`config.mk`:
```
export PLATFORM = ihp-sg13g2
export DESIGN_NAME = fft_frame_scheduler_flat
export DESIGN_NICKNAME = d
export VERILOG_FILES = /design/src/rtl/fft_frame_scheduler_if.sv /design/src/rtl/fft_frame_scheduler.sv /design/src/flat_wrapper.sv
export SDC_FILE = /design/constraint.sdc
export NUM_CORES = 1
export LEC_CHECK = 0
export BUFFER_PORTS_ARGS = -buffer_cell sg13g2_buf_4
export CAP_MARGIN = 20
export CORE_AREA = 20 20 163 166
export DETAILED_ROUTE_END_ITERATION = 16
export DIE_AREA = 0 0 183 186
export GPL_TIMING_DRIVEN = 0
export PLACE_DENSITY = 0.53
export SETUP_SLACK_MARGIN = 0.1
export SLEW_MARGIN = 10
export SYNTH_ARGS = -nofsm -noshare
export SYNTH_HDL_FRONTEND = slang
export SYNTH_SLANG_ARGS = --single-unit
export TNS_END_PERCENT = 100
```
`constraint.sdc`:
```
create_clock -name clk -period 2.5 [get_ports clk]
set_input_delay 0.25 -clock clk [delete_from_list [all_inputs] [get_ports clk]]
set_output_delay 0.25 -clock clk [all_outputs]
set_load 0.03 [all_outputs]
```
`src/rtl/fft_frame_scheduler_if.sv`:
```
// rtl/fft_frame_scheduler_if.sv - sample stream, buffer write bus and FFT handshake bundle
interface fft_frame_scheduler_if #(
   parameter int FFT_POINTS = 512,
   parameter int DATA_WIDTH = 24,
   parameter int CNT_WIDTH  = 16
);
   localparam int AW = $clog2(FFT_POINTS) + 1;

   logic                  i_enable;
   logic                  i_sample_valid;
   logic [DATA_WIDTH-1:0] i_sample;
   logic                  o_buf_wr_en;
   logic [AW-1:0]         o_buf_wr_addr;
   logic [DATA_WIDTH-1:0] o_buf_wr_data;
   logic                  o_read_bank;
   logic                  o_data_ready;
   logic                  i_fft_busy;
   logic                  i_fft_done;
   logic                  i_clear_overrun;
   logic                  o_overrun;
   logic [CNT_WIDTH-1:0]  o_frame_count;
   logic [CNT_WIDTH-1:0]  o_drop_count;

   // scheduler side
   modport slave (
      input  i_enable, i_sample_valid, i_sample, i_fft_busy, i_fft_done, i_clear_overrun,
      output o_buf_wr_en, o_buf_wr_addr, o_buf_wr_data, o_read_bank, o_data_ready,
             o_overrun, o_frame_count, o_drop_count
   );

   // front end / FFT controller side
   modport master (
      output i_enable, i_sample_valid, i_sample, i_fft_busy, i_fft_done, i_clear_overrun,
      input  o_buf_wr_en, o_buf_wr_addr, o_buf_wr_data, o_read_bank, o_data_ready,
             o_overrun, o_frame_count, o_drop_count
   );
endinterface

```
`src/rtl/fft_frame_scheduler.sv`:
```
// rtl/fft_frame_scheduler.sv - ping-pong sample buffer writer and FFT frame hand-off
module fft_frame_scheduler #(
   parameter int FFT_POINTS = 512,
   parameter int DATA_WIDTH = 24,
   parameter int CNT_WIDTH  = 16
) (
   input logic                  clk,
   input logic                  reset_n,
   fft_frame_scheduler_if.slave io_sched
);
   localparam int PW = $clog2(FFT_POINTS);

   typedef enum logic       {W_FILL, W_HOLD} wr_state_t;
   typedef enum logic [1:0] {R_IDLE, R_START, R_BUSY} rd_state_t;

   wr_state_t             r_wr_state, w_wr_state_nxt;
   rd_state_t             r_rd_state, w_rd_state_nxt;
   logic                  r_wr_bank;
   logic [PW-1:0]         r_wr_ptr;
   logic                  r_read_bank;
   logic                  r_full;          // last word of a bank accepted in the previous cycle
   logic                  r_buf_wr_en;
   logic [PW:0]           r_buf_wr_addr;
   logic [DATA_WIDTH-1:0] r_buf_wr_data;
   logic                  r_overrun;
   logic [CNT_WIDTH-1:0]  r_frame_count;
   logic [CNT_WIDTH-1:0]  r_drop_count;
   logic                  w_data_ready;

   logic                  w_in;
   logic                  w_done;
   logic                  w_handoff;
   logic                  w_accept;
   logic                  w_drop;
   logic                  w_bank_eff;
   logic [PW-1:0]         w_ptr_eff;

   assign w_in   = io_sched.i_enable & io_sched.i_sample_valid;
   // done only counts while the FFT actually owns a frame
   assign w_done = (r_rd_state == R_BUSY) & io_sched.i_fft_done;
   // a full bank (just completed or pending) moves to the reader once the reader is free
   assign w_handoff = (r_full | (r_wr_state == W_HOLD)) & ((r_rd_state == R_IDLE) | w_done);
   // in the completion cycle a sample may only land if the other bank was freed right now
   assign w_accept  = w_in & (r_wr_state == W_FILL) & (~r_full | w_handoff);
   assign w_drop    = w_in & ~w_accept;
   assign w_bank_eff = w_handoff ? ~r_wr_bank : r_wr_bank;
   assign w_ptr_eff  = w_handoff ? '0 : r_wr_ptr;

   // state registers for writer and reader FSMs
   always_ff @(posedge clk or negedge reset_n) begin
      if (!reset_n) begin
         r_wr_state <= W_FILL;
         r_rd_state <= R_IDLE;
      end else begin
         r_wr_state <= w_wr_state_nxt;
         r_rd_state <= w_rd_state_nxt;
      end
   end

   // next-state logic: writer parks on a full bank, reader walks idle/start/busy
   always_comb begin
      w_wr_state_nxt = r_wr_state;
      w_rd_state_nxt = r_rd_state;
      case (r_wr_state)
         W_FILL:  if (r_full && !w_handoff) w_wr_state_nxt = W_HOLD;
         W_HOLD:  if (w_handoff) w_wr_state_nxt = W_FILL;
         default: w_wr_state_nxt = W_FILL;
      endcase
      case (r_rd_state)
         R_IDLE:  if (w_handoff) w_rd_state_nxt = R_START;
         R_START: if (io_sched.i_fft_busy) w_rd_state_nxt = R_BUSY;
         R_BUSY:  if (io_sched.i_fft_done) w_rd_state_nxt = w_handoff ? R_START : R_IDLE;
         default: w_rd_state_nxt = R_IDLE;
      endcase
   end

   // reader request is asserted only while a handed-off frame awaits the FFT
   always_comb begin
      w_data_ready = 1'b0;
      if (r_rd_state == R_START) w_data_ready = 1'b1;
   end

   // write pointer, bank ownership, buffer write port and statistics
   always_ff @(posedge clk or negedge reset_n) begin
      if (!reset_n) begin
         r_wr_bank     <= 1'b0;
         r_wr_ptr      <= '0;
         r_read_bank   <= 1'b0;
         r_full        <= 1'b0;
         r_buf_wr_en   <= 1'b0;
         r_buf_wr_addr <= '0;
         r_buf_wr_data <= '0;
         r_overrun     <= 1'b0;
         r_frame_count <= '0;
         r_drop_count  <= '0;
      end else begin
         r_buf_wr_en <= w_accept;
         r_full      <= w_accept & (w_ptr_eff == PW'(FFT_POINTS - 1));
         if (w_accept) begin
            r_buf_wr_addr <= {w_bank_eff, w_ptr_eff};
            r_buf_wr_data <= io_sched.i_sample;
         end
         if (!io_sched.i_enable)
            r_wr_ptr <= '0;
         else if (w_accept)
            r_wr_ptr <= w_ptr_eff + PW'(1);
         else
            r_wr_ptr <= w_ptr_eff;
         if (w_handoff) begin
            r_read_bank   <= r_wr_bank;
            r_wr_bank     <= ~r_wr_bank;
            r_frame_count <= r_frame_count + CNT_WIDTH'(1);
         end
         if (w_drop && (r_drop_count != '1))
            r_drop_count <= r_drop_count + CNT_WIDTH'(1);
         if (w_drop)
            r_overrun <= 1'b1;
         else if (io_sched.i_clear_overrun)
            r_overrun <= 1'b0;
      end
   end

   assign io_sched.o_buf_wr_en   = r_buf_wr_en;
   assign io_sched.o_buf_wr_addr = r_buf_wr_addr;
   assign io_sched.o_buf_wr_data = r_buf_wr_data;
   assign io_sched.o_read_bank   = r_read_bank;
   assign io_sched.o_data_ready  = w_data_ready;
   assign io_sched.o_overrun     = r_overrun;
   assign io_sched.o_frame_count = r_frame_count;
   assign io_sched.o_drop_count  = r_drop_count;
endmodule

```
`src/flat_wrapper.sv`:
```
// flat-port wrapper written by rule: the top's interface ports become plain ports
module fft_frame_scheduler_flat 
#(
   parameter int FFT_POINTS = 512,
   parameter int DATA_WIDTH = 24,
   parameter int CNT_WIDTH  = 16
)
  (clk, reset_n, io_sched_i_enable, io_sched_i_sample_valid, io_sched_i_sample, io_sched_i_fft_busy, io_sched_i_fft_done, io_sched_i_clear_overrun, io_sched_o_buf_wr_en, io_sched_o_buf_wr_addr, io_sched_o_buf_wr_data, io_sched_o_read_bank, io_sched_o_data_ready, io_sched_o_overrun, io_sched_o_frame_count, io_sched_o_drop_count);
  fft_frame_scheduler_if #(.FFT_POINTS(FFT_POINTS), .DATA_WIDTH(DATA_WIDTH), .CNT_WIDTH(CNT_WIDTH)) io_sched_i ();
  input logic clk;
  input logic reset_n;
  input wire logic [$bits(io_sched_i.i_enable)-1:0] io_sched_i_enable;
  input wire logic [$bits(io_sched_i.i_sample_valid)-1:0] io_sched_i_sample_valid;
  input wire logic [$bits(io_sched_i.i_sample)-1:0] io_sched_i_sample;
  input wire logic [$bits(io_sched_i.i_fft_busy)-1:0] io_sched_i_fft_busy;
  input wire logic [$bits(io_sched_i.i_fft_done)-1:0] io_sched_i_fft_done;
  input wire logic [$bits(io_sched_i.i_clear_overrun)-1:0] io_sched_i_clear_overrun;
  output wire logic [$bits(io_sched_i.o_buf_wr_en)-1:0] io_sched_o_buf_wr_en;
  output wire logic [$bits(io_sched_i.o_buf_wr_addr)-1:0] io_sched_o_buf_wr_addr;
  output wire logic [$bits(io_sched_i.o_buf_wr_data)-1:0] io_sched_o_buf_wr_data;
  output wire logic [$bits(io_sched_i.o_read_bank)-1:0] io_sched_o_read_bank;
  output wire logic [$bits(io_sched_i.o_data_ready)-1:0] io_sched_o_data_ready;
  output wire logic [$bits(io_sched_i.o_overrun)-1:0] io_sched_o_overrun;
  output wire logic [$bits(io_sched_i.o_frame_count)-1:0] io_sched_o_frame_count;
  output wire logic [$bits(io_sched_i.o_drop_count)-1:0] io_sched_o_drop_count;
  assign io_sched_i.i_enable = io_sched_i_enable;
  assign io_sched_i.i_sample_valid = io_sched_i_sample_valid;
  assign io_sched_i.i_sample = io_sched_i_sample;
  assign io_sched_i.i_fft_busy = io_sched_i_fft_busy;
  assign io_sched_i.i_fft_done = io_sched_i_fft_done;
  assign io_sched_i.i_clear_overrun = io_sched_i_clear_overrun;
  assign io_sched_o_buf_wr_en = io_sched_i.o_buf_wr_en;
  assign io_sched_o_buf_wr_addr = io_sched_i.o_buf_wr_addr;
  assign io_sched_o_buf_wr_data = io_sched_i.o_buf_wr_data;
  assign io_sched_o_read_bank = io_sched_i.o_read_bank;
  assign io_sched_o_data_ready = io_sched_i.o_data_ready;
  assign io_sched_o_overrun = io_sched_i.o_overrun;
  assign io_sched_o_frame_count = io_sched_i.o_frame_count;
  assign io_sched_o_drop_count = io_sched_i.o_drop_count;
  fft_frame_scheduler #(.FFT_POINTS(FFT_POINTS), .DATA_WIDTH(DATA_WIDTH), .CNT_WIDTH(CNT_WIDTH)) u_core (.clk(clk), .reset_n(reset_n), .io_sched(io_sched_i));
endmodule
```
After elaboration in Yosys (flattened, before gate mapping)
Index checks and enable logic that the tools add are counted.
Storage, ports and cells
  register bits: 83
  output and inout port bits: 70
  logic and storage cells: 57
Operators by class
  $add $sub $neg: 3
  equality and inequality tests: 7
  multiplexer cells: 15
  bitwise logic cells: 14
  reduce and logical (&&, ||, !) cells: 6
Operator list (count)
  16-bit by 1-bit adder with 16-bit output (second input constant): 2
  9-bit 2-to-1 mux: 3
  16-bit != test (second input constant): 1
  9-bit by 1-bit adder with 9-bit output (second input constant): 1
  9-bit equality test (second input constant): 1
  1-bit bitwise AND: 7
  1-bit 2-to-1 mux: 7
  2-bit 2-to-1 mux: 3
  2-bit one-hot mux with 3 select lines: 1
  2-bit != test (second input constant): 2
  1-bit NOT: 4
  1-bit OR: 3
  3-bit AND reduction: 1
  2-bit by 1-bit equality test with 1-bit output (second input constant): 1
  2-bit equality test (second input constant): 1
  1-bit logical AND: 2
  2-bit logical NOT: 1
  2-bit by 1-bit != test with 1-bit output (second input constant): 1
  1-bit one-hot mux with 2 select lines: 1
  2-bit nonzero test: 1
  1-bit logical NOT: 1

Depth between registers and ports, before layout
Gate-level depths: netlist of run 1.
  depth after elaboration: 9
  gate-level depth with buffers: 7
  gate-level depth less buffers: 5

Worst setup path before layout of run 1
No wires, ideal clock.
  path kind: register to register
  start: reg u_core.r_frame_count[0], in the netlist u_core.io_sched.o_frame_count[0]
  end: reg u_core.r_frame_count[15], in the netlist u_core.io_sched.o_frame_count[15]
  library setup time: 126 ps
  data arrival time: 1206 ps
  required time: 2374 ps
  slack: 1168 ps
  cell stages (with the launch flop): 7
  buffers on the path: 1
  clock period less this slack: 1332 ps
  path through: dfrbpq_1 -> nand3_1 -> nor4_2 -> and4_1 -> buf_4 -> and4_1 -> xor2_1
Between the ends
  cells in the longest elaborated chain, start to end: 1
RTL lines
  from (decl): RTL line fft_frame_scheduler.sv:26  | logic [CNT_WIDTH-1:0] r_frame_count;
  from (signal assigned): RTL line fft_frame_scheduler.sv:112  | r_frame_count <= r_frame_count + CNT_WIDTH'(1);
  16-bit by 1-bit adder with 16-bit output: RTL line fft_frame_scheduler.sv:112
Every way passes these cells.
A chain may end at the register's enable or synchronous reset.

Worst setup path after layout of run 1
  start: reg u_core.r_rd_state[1]
  end: reg u_core.r_buf_wr_data[16], in the netlist u_core.io_sched.o_buf_wr_data[16]
Between the ends
  cells in the longest elaborated chain, start to end: 6
RTL lines
  from (decl): RTL line fft_frame_scheduler.sv:17  | rd_state_t r_rd_state, w_rd_state_nxt;
  from (signal assigned): RTL line fft_frame_scheduler.sv:56  | r_rd_state <= w_rd_state_nxt;
  2-bit equality test: RTL line fft_frame_scheduler.sv:40  | assign w_done = (r_rd_state == R_BUSY) & io_sched.i_fft_done;
  1-bit bitwise AND: RTL line fft_frame_scheduler.sv:40
  1-bit OR *: RTL line fft_frame_scheduler.sv:42  | assign w_handoff = (r_full | (r_wr_state == W_HOLD)) & ((r_rd_state == R_IDLE) | w_done);
  1-bit bitwise AND *: RTL line fft_frame_scheduler.sv:42
  1-bit OR *: RTL line fft_frame_scheduler.sv:44  | assign w_accept = w_in & (r_wr_state == W_FILL) & (~r_full | w_handoff);
  1-bit bitwise AND *: RTL line fft_frame_scheduler.sv:44
  to (signal assigned): RTL line fft_frame_scheduler.sv:101  | r_buf_wr_data <= io_sched.i_sample;
  to (decl): RTL line fft_frame_scheduler.sv:24  | logic [DATA_WIDTH-1:0] r_buf_wr_data;
Every way passes the cells marked *; elsewhere a longest branch is shown, timed or not.

==> qor.yml, run 1 <==
antenna_found_initial: 0
ys_types: 25
fmax_mhz: 635
grt_start_max_net_pins: 17
worst_slew_pin_slew_ps: 389
viasPerCell: 5.60
start_util_pct: 32.1
numCtsBuffers: 17
rsz0062_at_grt: "false"
dp_hpwl_mm: 10.1
fin_crit_sh_pct: 63.0
chipWidth_um: 183
violations: "max-fanout violations"
synthFlopType: "dfrbpq_1"
hold_buffers: 0
crit_required_ps: 2670
cts_setup_buffers: 0
nets: 464
track_usage_pct: 5.34
hold_path.class: "in2reg"
wl_per_cell_um: 28.9
netlist_area_mm2: 0.00640
slew_headroom_pct: 84.5
skew_ps: 5.37
drt-initial-drc-count: 122
holdWs_ps: 128
vias: 2488
ant_nets: 0
h-tree-depth: 4
clock_sinks: 83
grt_pass1_vias: 2757
peakVddDrop_mv: 3.40
crit_path_end_kind: "flop"
clockBufferDepth: 2
row_count: 37
globalplace.congestion: 0.533
leakagePower_uw: 0.767
io_pins: 101
grt_overflow: 0
final.setup.tns_ps: 0
critPathLaunchType: "flop"
synth.top_cell.area_share_pct: 63.5
coreArea_mm2: 0.0199
ys_warn_count: 1
cts_tree: "built"
clkLatencyLatePin_ps: 300
avgSynthCellArea_um2: 21.8
setup_violations: 0
crit_type: "reg2reg"
ys_ff_latch: 83
grt_pass1_wl_mm: 19.8
power.density_mw_per_mm2: 398
die_h_um: 186
cp.arrival_ps: 1750
synth_most_common_cell: "dfrbpq_1"
fp.dieArea_mm2: 0.0340
drv_cap: 0
port_buffers: 100
drv_fanout: 1
wl_mm: 12.8
status: "finished, violations left"
crit_fanout: 8
final_hold_viol_count: 0
yosysTopAreaCell: "dfrbpq_1"
netlist_instances: 294
period_minus_slack_ps: 1570
cts_resized: 0
first_pass_iters: 4
drc: 0
area_delta_synth_final_pct: 37.8
syn-num-nets: 325
n_tap_cell: 0
root_buffer: "buf_8"
drive_above_1_share_pct: 28.2
clkTransAtPathRegs_ps: 30
synthTopCellsByArea: "dfrbpq_1 (64%), mux2_1 (8.8%), xnor2_1 (4.5%), nand2_1 (3.7%), xor2_1 (2.5%)"
synth.top_cells.by_count: "dfrbpq_1 (83), nand2_1 (33), mux2_1 (31)"
diodes: 0
maxSlewViolCount: 0
ys_seq_area_share_pct: 63.5
-- path summary, 6_finish.rpt --
path	slack, ps	startpoint	cells past startpoint	to
setup / recovery	930	u_core.r_rd_state[1]$_DFFE_PN0P_	8	u_core.io_sched.o_buf_wr_data[16]$_DFFE_PN0P_
hold / removal	130	io_sched_i_fft_busy	3	u_core.r_rd_state[1]$_DFFE_PN0P_
setup reg to reg	930	u_core.r_rd_state[1]$_DFFE_PN0P_	8	u_core.io_sched.o_buf_wr_data[16]$_DFFE_PN0P_
hold reg to reg	290	u_core.io_sched.o_frame_count[15]$_DFFE_PN0P_	1	u_core.io_sched.o_frame_count[15]$_DFFE_PN0P_
max in group asynchronous	1620	reset_n	4	u_core.io_sched.o_buf_wr_addr[5]$_DFFE_PN0P_
min in group asynchronous	310	reset_n	2	u_core.io_sched.o_frame_count[15]$_DFFE_PN0P_
-- registers in the layout, summed over array words and instances, names as in the netlist --
register                       cells
u_core.r_wr_ptr                    9
u_core.io_sched.o_buf_wr_en        1
u_core.io_sched.o_drop_count      16
u_core.io_sched.o_buf_wr_addr     10
u_core.r_full                      1
u_core.io_sched.o_buf_wr_data     24
u_core.r_wr_state                  1
u_core.r_wr_bank                   1
u_core.io_sched.o_read_bank        1
u_core.io_sched.o_frame_count     16
u_core.r_rd_state                  2
u_core.io_sched.o_overrun          1
-- logic make-up (layout without fill, tap and decap cells) --
| family | after synthesis | in the layout | share of synthesized area (%) |
|---|---|---|---|
| AND/OR/NAND/NOR | 107 | 107 | 15.2 |
| AO/OA/AOI/OAI | 22 | 22 | 3.32 |
| buffers and inverters | 20 | 170 | 2.18 |
| multiplexers | 31 | 31 | 8.79 |
| flip-flops | 83 | 83 | 63.5 |
| XOR/XNOR | 31 | 31 | 7.03 |
-- layout by cell type (no fill, tap or decap) --
master    Yosys  routed
a21o_1        2       2
a21oi_1       6       6
a221oi_1      1       1
and2_1       12      12
and4_1        9       9
buf_1         4      24
buf_16        0      16
buf_2         4       4
buf_4         1     101
buf_8         0       1
dfrbpq_1     83      83
inv_1        11      24
mux2_1       31      31
nand2_1      33      33
nand2b_1      4       4
nand3_1      16      16
nand4_1       9       9
nor2_1       13      13
nor2_2        1       1
nor2b_1       2       2
nor2b_2       1       1
nor3_1        5       5
nor4_2        1       1
o21ai_1      13      13
or2_1         1       1
xnor2_1      20      20
xor2_1       11      11
-- per-layer routing --
layer   track usage [%]  vias up  wire (um)
Metal5                0        -          0
Metal4                0        0         51
Metal3             8.93       11       6010
Metal2             12.9     1110       6770
Metal1                -     1367          -
-- report_power, final --
part | switching [uW] | internal (uW) | total (uW)
combinational | 117 | 118 | 235
clock | 431 | 972 | 1400
sequential | 22.4 | 1850 | 1870
total | 570 | 2940 | 3510
-- per-stage QoR --
stage                     area [um2]  total power [uW]  utilization [%]  setup WS [ps]  cells
after global routing            8820              3610             44.2            761    444
after detailed placement        8000              2130             40.1            815    414
after floorplan                 6400              1980                -           1170    294
after CTS                       8820              3550             44.2            885    444
final                           8820              3510             44.2            925    444
after global placement          7850              2120             39.4            919    394
-- worst max-delay path: stages (launching register included) --
cell and delay [ps]:
dfrbpq_1 190, nor2b_2 140, o21ai_1 110, nand3_1 70
buf_1 120, buf_1 230, buf_2 160, buf_1 220
mux2_1 220
-- area by class of cell --
type / instances / area, um2
Inverter: 11 / 59.9
Multi-Input combinational cell: 191 / 2200
Sequential cell: 83 / 4070
Clock buffer: 17 / 749
Fill cell: 1165 / 11100
Buffer: 9 / 79.8
Clock inverter: 13 / 70.8
Timing Repair Buffer: 120 / 1600
Power figures use the tool's default switching activity.
==> inputs of run 2 (changes only) <==
==> constraint.sdc (replaced) <==
create_clock -name clk -period 1.6 [get_ports clk]
set_input_delay 0.16 -clock clk [delete_from_list [all_inputs] [get_ports clk]]
set_output_delay 0.16 -clock clk [all_outputs]
set_load 0.03 [all_outputs]
==> run 2 against run 1 <==
- the run still ends with max-fanout violations unresolved
- combinational power rose by 57%
- worst setup slack got worse by 700 ps
- first-iteration DRC count is 3.3% lower
- utilization up 0.28 points
==> qor.yml, run 2 (synthesized netlist as in run 1, its figures left out) <==
hold_depth: 3
drive_above_1_share_pct: 29.0
drv_fanout: 1
nets: 469
layout_commonest_cell: "buf_4"
drt-initial-drc-count: 118
die_h_um: 186
switching_power_uw: 893
finalInstanceArea_mm2: 0.00887
r2r-start: "u_core.r_rd_state[1]$_DFFE_PN0P_"
cts_tree: "built"
coreArea_mm2: 0.0199
crit_path_end_kind: "flop"
h-tree-depth: 4
maxSlewViolCount: 0
rrSetupSlack_ps: 230
fmax_mhz: 728
n_tap_cell: 0
hold_buffers: 0
wl_mm: 12.8
peakVddDrop_mv: 5.32
critPathLaunchType: "flop"
row_count: 37
power.density_mw_per_mm2: 618
root_buffer: "buf_8"
numCtsBuffers: 17
p_total_uw: 5490
chipWidth_um: 183
start_util_pct: 32.1
slew_headroom_pct: 85.6
clkTransAtPathRegs_ps: 30
crit_type: "reg2reg"
fin_crit_sh_pct: 85.8
largest_reg_flops: 24
leakagePower_uw: 0.764
final_hold_viol_count: 0
clockBufferDepth: 2
globalplace.congestion: 0.533
io_pins: 101
switching_share_pct: 16.3
status: "finished, violations left"
rsz0062_at_grt: "false"
skew_ps: 5.46
clkPwrFrac_pct: 40.0
track_usage_pct: 5.34
clkLatencyLatePin_ps: 300
setup_slack_ps: 227
internal_power_uw: 4590
drc: 0
hold_start: "io_sched_i_fft_busy"
grt_overflow: 0
diodes: 0
min_to: "u_core.r_rd_state[1]$_DFFE_PN0P_"
crit_fanout: 8
area_delta_synth_final_pct: 38.6
crit_required_ps: 1780
violations: "max-fanout violations"
clock_sinks: 83
port_buffers: 100
grt_start_max_net_pins: 17
pre_cts_slack_ps: -11.4
p_comb_share_pct: 6.7
fp.dieArea_mm2: 0.0340
ff2ff_path_depth: 8
drv_cap: 0
regToRegEndpoint: "u_core.io_sched.o_buf_wr_data[16]$_DFFE_PN0P_"
grt_pass1_wl_mm: 19.8
cp.arrival_ps: 1550
period_minus_slack_ps: 1370
dpl_cell_area_mm2: 0.00800
wl_per_cell_um: 28.6
viasPerCell: 5.50
final.setup.tns_ps: 0
grt_pass1_vias: 2759
vias: 2471
setup_violations: 0
holdWs_ps: 37.7
hold_path.class: "in2reg"
pwr-share-seq_pct: 53.3
dp_hpwl_mm: 10.1
layout_common_cells: "buf_4 (103), dfrbpq_1 (83), nand2_1 (33)"
first_pass_iters: 4
antenna_found_initial: 0
worst_slew_pin_slew_ps: 360
ant_nets: 0
-- run 2: changes by cell type in the layout (fill, tap and decap cells not counted) --
| cell | before | now |
|---|---|---|
| buf_4 | 101 | 103 |
| buf_2 | 4 | 7 |
-- run 2: timing repair --
item	in CTS	in global routing
setup endpoints to repair	17	29
pin swaps	0	1
resized for setup	3	2
setup buffers	0	5
-- run 2: power by group through the flow --
stage | combinational, uW | clock [uW] | sequential, uW
6_report | 369 | 2190 | 2920
5_1_grt | 396 | 2320 | 2930
4_1_cts | 379 | 2240 | 2920
3_5_place_dp | 376 | 0 | 2950
3_3_place_gp | 364 | 0 | 2940
2_1_floorplan | 74.0 | 0 | 3030
-- run 2: area by class of cell --
| cell class | count | area, um2 |
|---|---|---|
| clock inverter | 13 | 70.8 |
| buffer | 9 | 79.8 |
| multi-input combinational | 191 | 2200 |
| sequential | 83 | 4070 |
| timing repair buffer | 125 | 1650 |
| fill | 1162 | 11100 |
| clock buffer | 17 | 749 |
| inverter | 11 | 59.9 |
-- run 2: worst max-delay path, cell delays in order (launching register included) --
cell and delay, ps:
dfrbpq_1 190, nor2b_2 140, o21ai_1 110, nand3_1 70
buf_1 130, buf_4 160, buf_2 110, buf_2 160
mux2_1 190
-- run 2: metrics by stage --
step / instances / util, %
after floorplan: 294 / -
after global placement: 394 / 39.4
after detailed placement: 414 / 40.1
after CTS: 444 / 44.3
after global routing: 449 / 44.5
final: 449 / 44.5
-- run 2: routing by layer --
layer | vias to the layer above | wire [um] | global-route usage, %
Metal2 | 1085 | 6840 | 12.9
Metal4 | 0 | 33 | 0
Metal5 | - | 0 | 0
Metal1 | 1376 | - | -
Metal3 | 10 | 5960 | 8.93
-- run 2: worst max-delay path by stage --
stage | start | end | slack (ps) | cells after the start
floorplan | u_core.io_sched.o_frame_count[0]$_DFFE_PN0P_ | u_core.io_sched.o_frame_count[15]$_DFFE_PN0P_ | 270 | 6
global placement | io_sched_i_fft_done | u_core.io_sched.o_drop_count[11]$_DFFE_PN0P_ | 110 | 7
detailed placement | u_core.r_rd_state[1]$_DFFE_PN0P_ | u_core.io_sched.o_buf_wr_data[17]$_DFFE_PN0P_ | -10 | 8
CTS | u_core.r_rd_state[1]$_DFFE_PN0P_ | u_core.io_sched.o_drop_count[11]$_DFFE_PN0P_ | 130 | 6
global route | u_core.r_rd_state[1]$_DFFE_PN0P_ | u_core.io_sched.o_buf_wr_data[5]$_DFFE_PN0P_ | 110 | 8
finish | u_core.r_rd_state[1]$_DFFE_PN0P_ | u_core.io_sched.o_buf_wr_data[16]$_DFFE_PN0P_ | 230 | 8
==> inputs of run 3 (changes only) <==
--- a/config.mk
+++ b/config.mk
@@ -5,11 +5,12 @@
 export SDC_FILE = /design/constraint.sdc
 export NUM_CORES = 1
 export LEC_CHECK = 0
+export ABC_AREA = 1
 export BUFFER_PORTS_ARGS = -buffer_cell sg13g2_buf_4
 export CAP_MARGIN = 20
-export CORE_AREA = 20 20 163 166
+export CORE_AREA = 20 20 165 168
 export DETAILED_ROUTE_END_ITERATION = 16
-export DIE_AREA = 0 0 183 186
+export DIE_AREA = 0 0 185 188
 export GPL_TIMING_DRIVEN = 0
 export PLACE_DENSITY = 0.53
 export SETUP_SLACK_MARGIN = 0.1
==> run 3 against run 2 <==
- the run ends with max-fanout violations, negative setup slack unresolved
- synthesized area increased by 3.3%
- critical path type unchanged
- clock-buffer cell count increased by 2
- register-to-register slack got worse by 640 ps
- synthesized cell count increased by 15%
- critical endpoint is now u_core.r_wr_state$_DFF_PN0_
- sequential power increased by 6.8%
- largest cell class unchanged
- sequential cell count unchanged
- routed wire length increased by 19%
==> qor.yml, run 3 <==
route.metal3.wl_mm: 6.36
wl_mm: 15.3
cpPeakStageDelay_ps: 190
hold_depth: 2
largest_reg_flops: 24
synth.top_cell.area_share_pct: 61.5
rsz0062_at_grt: "true"
chipWidth_um: 185
ant_nets: 0
layout_commonest_cell: "buf_4"
rrSetupSlack_ps: -410
grt_pass1_wl_mm: 22.7
hold_start: "io_sched_i_clear_overrun"
cp.arrival_ps: 2190
die_h_um: 188
dpl_cell_area_mm2: 0.00827
clock_sinks: 83
layout_common_cells: "buf_4 (103), buf_1 (83), dfrbpq_1 (76)"
syn-num-nets: 369
r2r-start: "u_core.r_rd_state[1]$_DFFE_PN0P_"
ys_types: 21
wl_per_cell_um: 26.5
viasPerCell: 5.22
fin_crit_sh_pct: 126
ys_warn_count: 1
crit_path_end_kind: "flop"
h-tree-depth: 4
vias: 3018
synthTopCellsByArea: "dfrbpq_1 (62%), mux2_1 (7.1%), nand2_2 (3.6%), nand2_1 (3.2%), nand3_1 (3.2%)"
drt-initial-drc-count: 141
netlist_area_mm2: 0.00661
leakagePower_uw: 0.749
n_tap_cell: 0
path_delay_family: "buffers and inverters"
area_delta_synth_final_pct: 52.7
synth.top_cells.by_count: "dfrbpq_1 (83), inv_1 (38), nand2_1 (29)"
finalInstanceArea_mm2: 0.0101
path_buf_inv: 23
maxSlewViolCount: 0
crit_required_ps: 1770
ys_seq_area_share_pct: 61.5
fmax_mhz: 497
yosysTopAreaCell: "dfrbpq_1"
fillers: 1188
critPathLaunchType: "flop"
io_pins: 101
clkTransAtPathRegs_ps: 30
grt_overflow: 0
coreArea_mm2: 0.0208
first_pass_iters: 4
diodes: 0
metal4_length_um: 138
period_minus_slack_ps: 2010
avgSynthCellArea_um2: 19.6
synthFlopType: "dfrbpq_1"
cpMaxStageDelayCell: "dfrbpq_2"
globalplace.congestion: 0.492
min_to: "u_core.io_sched.o_overrun$_DFFE_PN0P_"
track_usage_pct: 5.90
final_hold_viol_count: 0
worst_slew_pin_slew_ps: 250
final.setup.tns_ps: -1330
synth_most_common_cell: "dfrbpq_1"
final_cells: 578
crit_type: "reg2reg"
root_buffer: "buf_8"
ys_ff_latch: 83
power.density_mw_per_mm2: 612
drc: 0
antenna_found_initial: 0
hold_path.class: "in2reg"
drv_fanout: 1
grt_pass1_vias: 3201
clockBufferDepth: 2
numCtsBuffers: 17
setup_violations: 18
nets: 596
clkLatencyLatePin_ps: 290
grt_start_max_net_pins: 17
start_util_pct: 31.8
dp_hpwl_mm: 10.7
ff2ff_path_depth: 25
dpl.cell_count: 465
peakVddDrop_mv: 6.18
port_buffers: 100
status: "finished, violations left"
skew_ps: 3.25
violations: "max-fanout violations, negative setup slack"
setup_slack_ps: -413
crit_fanout: 2
regToRegEndpoint: "u_core.r_wr_state$_DFF_PN0_"
netlist_instances: 338
cts_tree: "built"
drive_above_1_share_pct: 37.7
crit_top_cell: "buf_1"
p_total_uw: 6180
drv_cap: 0
slew_headroom_pct: 90.0
wl_metal2_mm: 8.79
fp.dieArea_mm2: 0.0348
row_count: 38
[run 3: changes by cell type in the layout (fill, tap and decap cells not counted), moves of 7 or more]
cell | previous run | this run
nor2_2 | 1 | 9
inv_1 | 24 | 46
buf_2 | 7 | 20
and2_1 | 12 | 1
nand2_2 | 0 | 31
dfrbpq_1 | 83 | 76
nand2_1 | 33 | 20
nand3_1 | 16 | 23
buf_8 | 1 | 14
and4_1 | 9 | 0
a21oi_1 | 6 | 14
dfrbpq_2 | 0 | 7
nor3_2 | 0 | 10
buf_1 | 24 | 83
[run 3: worst max path at each step]
stage / start / to / slack, ps / depth (start not counted)
floorplan: u_core.io_sched.o_drop_count[0]$_DFFE_PN0P_ / u_core.io_sched.o_drop_count[4]$_DFFE_PN0P_ / -60 / 12
global route: u_core.r_rd_state[1]$_DFFE_PN0P_ / u_core.r_wr_state$_DFF_PN0_ / -560 / 25
detailed placement: io_sched_i_fft_done / u_core.io_sched.o_drop_count[3]$_DFFE_PN0P_ / -610 / 15
global placement: io_sched_i_fft_done / u_core.io_sched.o_drop_count[10]$_DFFE_PN0P_ / -250 / 10
finish: u_core.r_rd_state[1]$_DFFE_PN0P_ / u_core.r_wr_state$_DFF_PN0_ / -410 / 25
CTS: u_core.r_rd_state[1]$_DFFE_PN0P_ / u_core.r_wr_state$_DFF_PN0_ / -140 / 25
[run 3: timing repair]
item	in CTS	in global routing
setup buffers	64	17
hold buffers	0	0
gates cloned	0	0
gates resized for setup	51	36
endpoints found under the setup margin	60	53
pin swaps	14	28
[run 3: cell type report]
cell class                      instances  area, um2  share of cell area (%)
Sequential cell                        83       4080                    40.4
Timing Repair Buffer                  208       2480                    24.5
Multi-Input combinational cell        207       2350                    23.3
Clock buffer                           19        764                    7.57
Inverter                               38        216                    2.14
Buffer                                 10        140                    1.38
Clock inverter                         13       70.8                   0.701
[run 3: kinds of logic (layout without fill, tap and decap cells)]
logic type / count (synthesis) / after routing / share of synthesized area [%]
AO/OA/AOI/OAI: 29 / 29 / 4.14
multiplexers: 26 / 26 / 7.14
flip-flops: 83 / 83 / 61.5
AND/OR/NAND/NOR: 130 / 130 / 17.7
XOR/XNOR: 22 / 22 / 4.83
buffers and inverters: 48 / 288 / 4.72
[run 3: power by group]
group          internal (uW)  switching [uW]
logic                    414             411
clock network           1530             701
registers               3040            80.5
total                   4980            1190
[run 3: metrics by stage]
step,worst slack [ps],utilization (%),hold slack (ps)
floorplan,-63.1,-,241
finish,-413,48.6,25.2
CTS,-141,47.4,10.6
detailed placement,-606,39.9,283
global route,-555,48.6,12.4
global placement,-249,38.9,283
[run 3: layer usage]
layer   share of wire, %  global-route usage [%]
Metal5                 0                       0
Metal4              0.90                       0
Metal3                42                    9.31
Metal2                57                    14.8
